===== config.mk =====
export PLATFORM = asap7
export DESIGN_NAME = uart_tx
export DESIGN_NICKNAME = d
export VERILOG_FILES = /design/src/rtl/uart_tx.sv
export SDC_FILE = /design/constraint.sdc
export NUM_CORES = 1
export LEC_CHECK = 0
export BUFFER_PORTS_ARGS = -buffer_cell BUFx4_ASAP7_75t_R
export CELL_PAD_IN_SITES_DETAIL_PLACEMENT = 0
export CELL_PAD_IN_SITES_GLOBAL_PLACEMENT = 1
export CORE_ASPECT_RATIO = 0.75
export CORE_UTILIZATION = 35
export CORNER = BC
export CTS_CLUSTER_SIZE = 12
export DETAILED_ROUTE_END_ITERATION = 16
export PLACE_DENSITY_LB_ADDON = 0.12
export SYNTH_ARGS = -nofsm -noshare
export SYNTH_HDL_FRONTEND = slang
export SYNTH_SLANG_ARGS = --single-unit

===== constraint.sdc =====
# times in ps, capacitances in fF
create_clock -name i_clock -period 210 [get_ports i_clock]
set_clock_uncertainty 20 [all_clocks]
set_input_delay 21 -clock i_clock [delete_from_list [all_inputs] [get_ports i_clock]]
set_output_delay 21 -clock i_clock [all_outputs]
set_load 10 [all_outputs]

===== src/rtl/uart_tx.sv =====
// uart_tx: UART serializer paced by an oversampling tick (start, DBIT data LSB first, stop).
// Optional even-parity bit between data and stop when UART_TX_PARITY_EN is defined.
module uart_tx #(
  parameter int DBIT    = 8,
  parameter int SB_TICK = 16,
  parameter int OS_TICK = 16
) (
  input  logic            i_clock,
  input  logic            i_reset,
  input  logic            i_tick,
  input  logic            i_tx_start,
  input  logic [DBIT-1:0] i_data_byte,
  output logic            o_tx,
  output logic            o_tx_busy,
  output logic            o_done_bit
);
  localparam int TMAX = (OS_TICK > SB_TICK) ? OS_TICK : SB_TICK;
  localparam int TW   = (TMAX > 1) ? $clog2(TMAX) : 1;
  localparam int BW   = (DBIT > 1) ? $clog2(DBIT) : 1;
  localparam logic [TW-1:0] OS_LAST  = TW'(OS_TICK - 1);
  localparam logic [TW-1:0] SB_LAST  = TW'(SB_TICK - 1);
  localparam logic [BW-1:0] BIT_LAST = BW'(DBIT - 1);

`ifdef UART_TX_PARITY_EN
  typedef enum logic [2:0] {IDLE, START, DATA, PARITY, STOP} state_t;
`else
  typedef enum logic [2:0] {IDLE, START, DATA, STOP} state_t;
`endif

  state_t          state, state_nx;
  logic [TW-1:0]   tick_cnt, tick_nx;
  logic [BW-1:0]   bit_cnt, bit_nx;
  logic [DBIT-1:0] shift_reg, shift_nx;
  logic            tx_nx, busy_nx, done_nx;
  logic            accept;

  // The done cycle blocks acceptance so a new frame always sees one idle clock.
  assign accept = (state == IDLE) && i_tx_start && !o_done_bit;

`ifdef UART_TX_PARITY_EN
  logic parity_q;

  always_ff @(posedge i_clock) begin
    if (!i_reset) begin
      parity_q <= 1'b0;
    end else if (accept) begin
      parity_q <= ^i_data_byte;
    end
  end
`endif

  always_ff @(posedge i_clock) begin
    if (!i_reset) begin
      state      <= IDLE;
      tick_cnt   <= '0;
      bit_cnt    <= '0;
      shift_reg  <= '0;
      o_tx       <= 1'b1;
      o_tx_busy  <= 1'b0;
      o_done_bit <= 1'b0;
    end else begin
      state      <= state_nx;
      tick_cnt   <= tick_nx;
      bit_cnt    <= bit_nx;
      shift_reg  <= shift_nx;
      o_tx       <= tx_nx;
      o_tx_busy  <= busy_nx;
      o_done_bit <= done_nx;
    end
  end

  always_comb begin
    state_nx = state;
    tick_nx  = tick_cnt;
    bit_nx   = bit_cnt;
    shift_nx = shift_reg;
    case (state)
      IDLE: begin
        if (accept) begin
          state_nx = START;
          tick_nx  = '0;
          bit_nx   = '0;
          shift_nx = i_data_byte;
        end
      end
      START: begin
        if (i_tick) begin
          if (tick_cnt == OS_LAST) begin
            state_nx = DATA;
            tick_nx  = '0;
            bit_nx   = '0;
          end else begin
            tick_nx = tick_cnt + TW'(1);
          end
        end
      end
      DATA: begin
        if (i_tick) begin
          if (tick_cnt == OS_LAST) begin
            tick_nx  = '0;
            shift_nx = shift_reg >> 1;
            if (bit_cnt == BIT_LAST) begin
`ifdef UART_TX_PARITY_EN
              state_nx = PARITY;
`else
              state_nx = STOP;
`endif
            end else begin
              bit_nx = bit_cnt + BW'(1);
            end
          end else begin
            tick_nx = tick_cnt + TW'(1);
          end
        end
      end
`ifdef UART_TX_PARITY_EN
      PARITY: begin
        if (i_tick) begin
          if (tick_cnt == OS_LAST) begin
            state_nx = STOP;
            tick_nx  = '0;
          end else begin
            tick_nx = tick_cnt + TW'(1);
          end
        end
      end
`endif
      STOP: begin
        if (i_tick) begin
          if (tick_cnt == SB_LAST) begin
            state_nx = IDLE;
            tick_nx  = '0;
          end else begin
            tick_nx = tick_cnt + TW'(1);
          end
        end
      end
      default: state_nx = IDLE;
    endcase
  end

  // Line level follows the current state, giving one clock of latency after acceptance.
  always_comb begin
    tx_nx = 1'b1;
    case (state)
      START:   tx_nx = 1'b0;
      DATA:    tx_nx = shift_reg[0];
`ifdef UART_TX_PARITY_EN
      PARITY:  tx_nx = parity_q;
`endif
      default: tx_nx = 1'b1;
    endcase
    busy_nx = (state_nx != IDLE);
    done_nx = (state == STOP) && (state_nx == IDLE);
  end

endmodule


==> reports/summary.txt <==
Vias in the first global route = 1035
Critical Path Max Stage Delay = 47 ps
Startpoint types = flip-flop
CP Class = reg -> reg
GRT Residual Overflow = 0
Remaining design rule violation count = 0
R2R Setup Slk = 10 ps
Fin util = 44.68%
Hold Path Class = in -> reg
DR vias = 1075
Slew of the pin with the lowest slew margin = 47.17 ps
Final HPWL from detailed placement = 189.2 um
Slew margin rel. = 85.26%
First-pass GRT wire length = 433 um
Crit path time final = 200.0 ps
Max reg flops = 8
GPL Wtd Cong = 0.5065
FILL cells = 213
Die area = 74.85 sq um
Post-Syn Nets = 136
R2R depth = 5
R2r startpoint = tick_cnt[1]
MaxCap Viol Count = 0
Crit path to = shift_reg[5]
Post-CTS setup buffer count = 0
# IOs = 15
IO Port Bufs = 14
Die X-Extent = 9.662 um
DR iter-0 viols = 13
Critical path endpoint category = flip-flop
Num rows = 20
RSZ-0062 raised after global routing = false
FF+latch count, synth = 20
Initial Util = 37.48%
Setup TNS = 0 ps
Post-Layout Cell Count = 184
Peak VDD IR = 2777 uV
Lkg Pwr = 11.61 nW
Max clock buf depth = 2
Mapped Area = 15.41 sq um
Pins Over Slew Limit = 0
Register area share after synthesis = 37.84%
H-tree level count = 1
Fin crit share = 95.24%
Final hold vios = 0
Data required, critical path = 219 ps
Synth cell types = 24
Pin count of the biggest net entering global routing = 21
Area delta synth->final = 19.21%
Setup-failing EPs final = 0
Fraction of layout cells with a size suffix above 1 = 37.50%
Clock transition at path regs = 24 ps
Num CTS Buffers = 3
Synth Flop Type = DFFHQNx1
F_max = 5000 MHz
Worst path cell trace = OR4x1, OR2x6, OA21x2, NAND2x1, OA211x2
Status = completed
Die Y = 7.747 um
Worst EP arrival = 209 ps
Yosys warnings = 1
CTS resizes = 0
Ant diodes = 0
Mean post-synth cell area = 0.1243 sq um
Slowest CP cell = DFFHQNx1
Total wire length = 253 um
Std-Cell Core Area = 41.12 sq um
Final nets = 158
Drt via density = 5.842
Placed Cells = 178
Worst-Skew Late Latency = 34 ps
Length of the first detailed-routing pass in iterations = 2
Hold Path Origin = i_data_byte[6]
Tot Pwr = 0.2814 mW
Worst-path fanout max = 15
CTS tree = built
GR Util All Layers = 4.661%
Ys async rst share = 0%
PwrDens = 15320 mW/mm^2
Synth Instances = 124
Setup crit start = tick_cnt[1]
Reg2reg end = shift_reg[5]
Clock sinks = 20
Post-route ant nets = 0
Root Buffer Master = BUFx2
WL/cell = 1.375 um
## synthesized netlist by cell type, drive strengths merged, types with 2 or more instances
master	number	area, sq um
DFFHQN	20	5.832
AO21	14	1.225
INV	13	0.5978
NAND2	12	1.050
NOR2	10	0.8748
OA211	8	0.9331
OA21	8	0.8165
AND2	7	0.6124
AND3	7	0.6124
BUF	7	0.8019
AND4	4	0.4228
OR3	4	0.3499
AOI21	3	0.3499
OAI21	2	0.2333
## repair_timing
item | 4_1_cts | 5_1_grt
hold endpoints to repair | 12 | 0
endpoints found under the setup margin | 0 | 0
hold buffers | 3 | 0
## per-layer routing
| metal | share of wire [%] | wire (um) | GRT usage, % |
|---|---|---|---|
| M7 | 0 | 0 | 0 |
| M6 | 0 | 0 | 0 |
| M5 | 3.6 | 9 | 1.590 |
| M4 | 5.5 | 14 | 2.320 |
| M3 | 39 | 99 | 7.311 |
| M2 | 51 | 130 | 11.92 |
## metrics by stage
stage | hold WS [ps] | setup WS [ps] | area [sq um]
after global placement | 25.32 | 10.76 | 17.93
after floorplan | 15.93 | 5.094 | 15.41
after detailed placement | 25.64 | 8.459 | 17.93
final | 3.588 | 10.01 | 18.37
after global routing | 1.674 | 5.643 | 18.37
after CTS | 2.234 | 10.59 | 18.37
## layout by cell type (no fill, tap or decap), drive strengths merged
master / n
AOI21: 3
OR4: 1
MAJ: 1
OAI21: 2
AND2: 7
OR3: 4
NAND2: 12
BUF: 27
AND4: 4
AO22: 1
OR2: 1
DFFHQN: 20
INV: 13
AO21: 14
OA211: 8
NOR2: 10
NOR3: 1
OA21: 8
AND3: 7
## critical path, delay by kind of cell, from the launching register on
| kind | cells | cell delay, ps |
|---|---|---|
| AO/OA/AOI/OAI | 2 | 54 |
| AND/OR/NAND/NOR | 3 | 70 |
| flip-flops | 1 | 47 |
## power by group
part	switching, mW	total, mW	internal [mW]
combinational	0.0298	0.0620	0.0322
clock	0.0433	0.0629	0.0196
sequential	0.00498	0.156	0.151
total	0.0781	0.281	0.203
## how the worst min path moves through the flow
stage,to,slack [ps],cells after the start
after floorplan,o_tx,16,2
after global placement,o_tx,25,2
after detailed placement,o_tx,26,2
after CTS,shift_reg[6],2,3
after global routing,shift_reg[3],2,3
final,shift_reg[6],4,3
## layout make-up
cell class | count | area [sq um] | area share, %
clock buffers | 3 | 0.2187 | 1.190
inverters | 13 | 0.5978 | 3.254
flip-flops and latches | 20 | 5.832 | 31.75
well taps | 40 | 1.166 | 6.349
multi-input cells | 84 | 8.179 | 44.52
repair buffers | 24 | 2.377 | 12.94
## cells by family (layout without fill, tap and decap cells)
logic type / after synthesis / in the layout / synth area share, %
and+or+nand+nor: 47 / 47 / 28.29
adders and majority gates: 1 / 1 / 0.8515
DFF: 20 / 20 / 37.84
buffers and inverters: 20 / 40 / 9.082
AOI/OAI and AO/OA: 36 / 36 / 23.94
(Power assumes the default switching activity.)
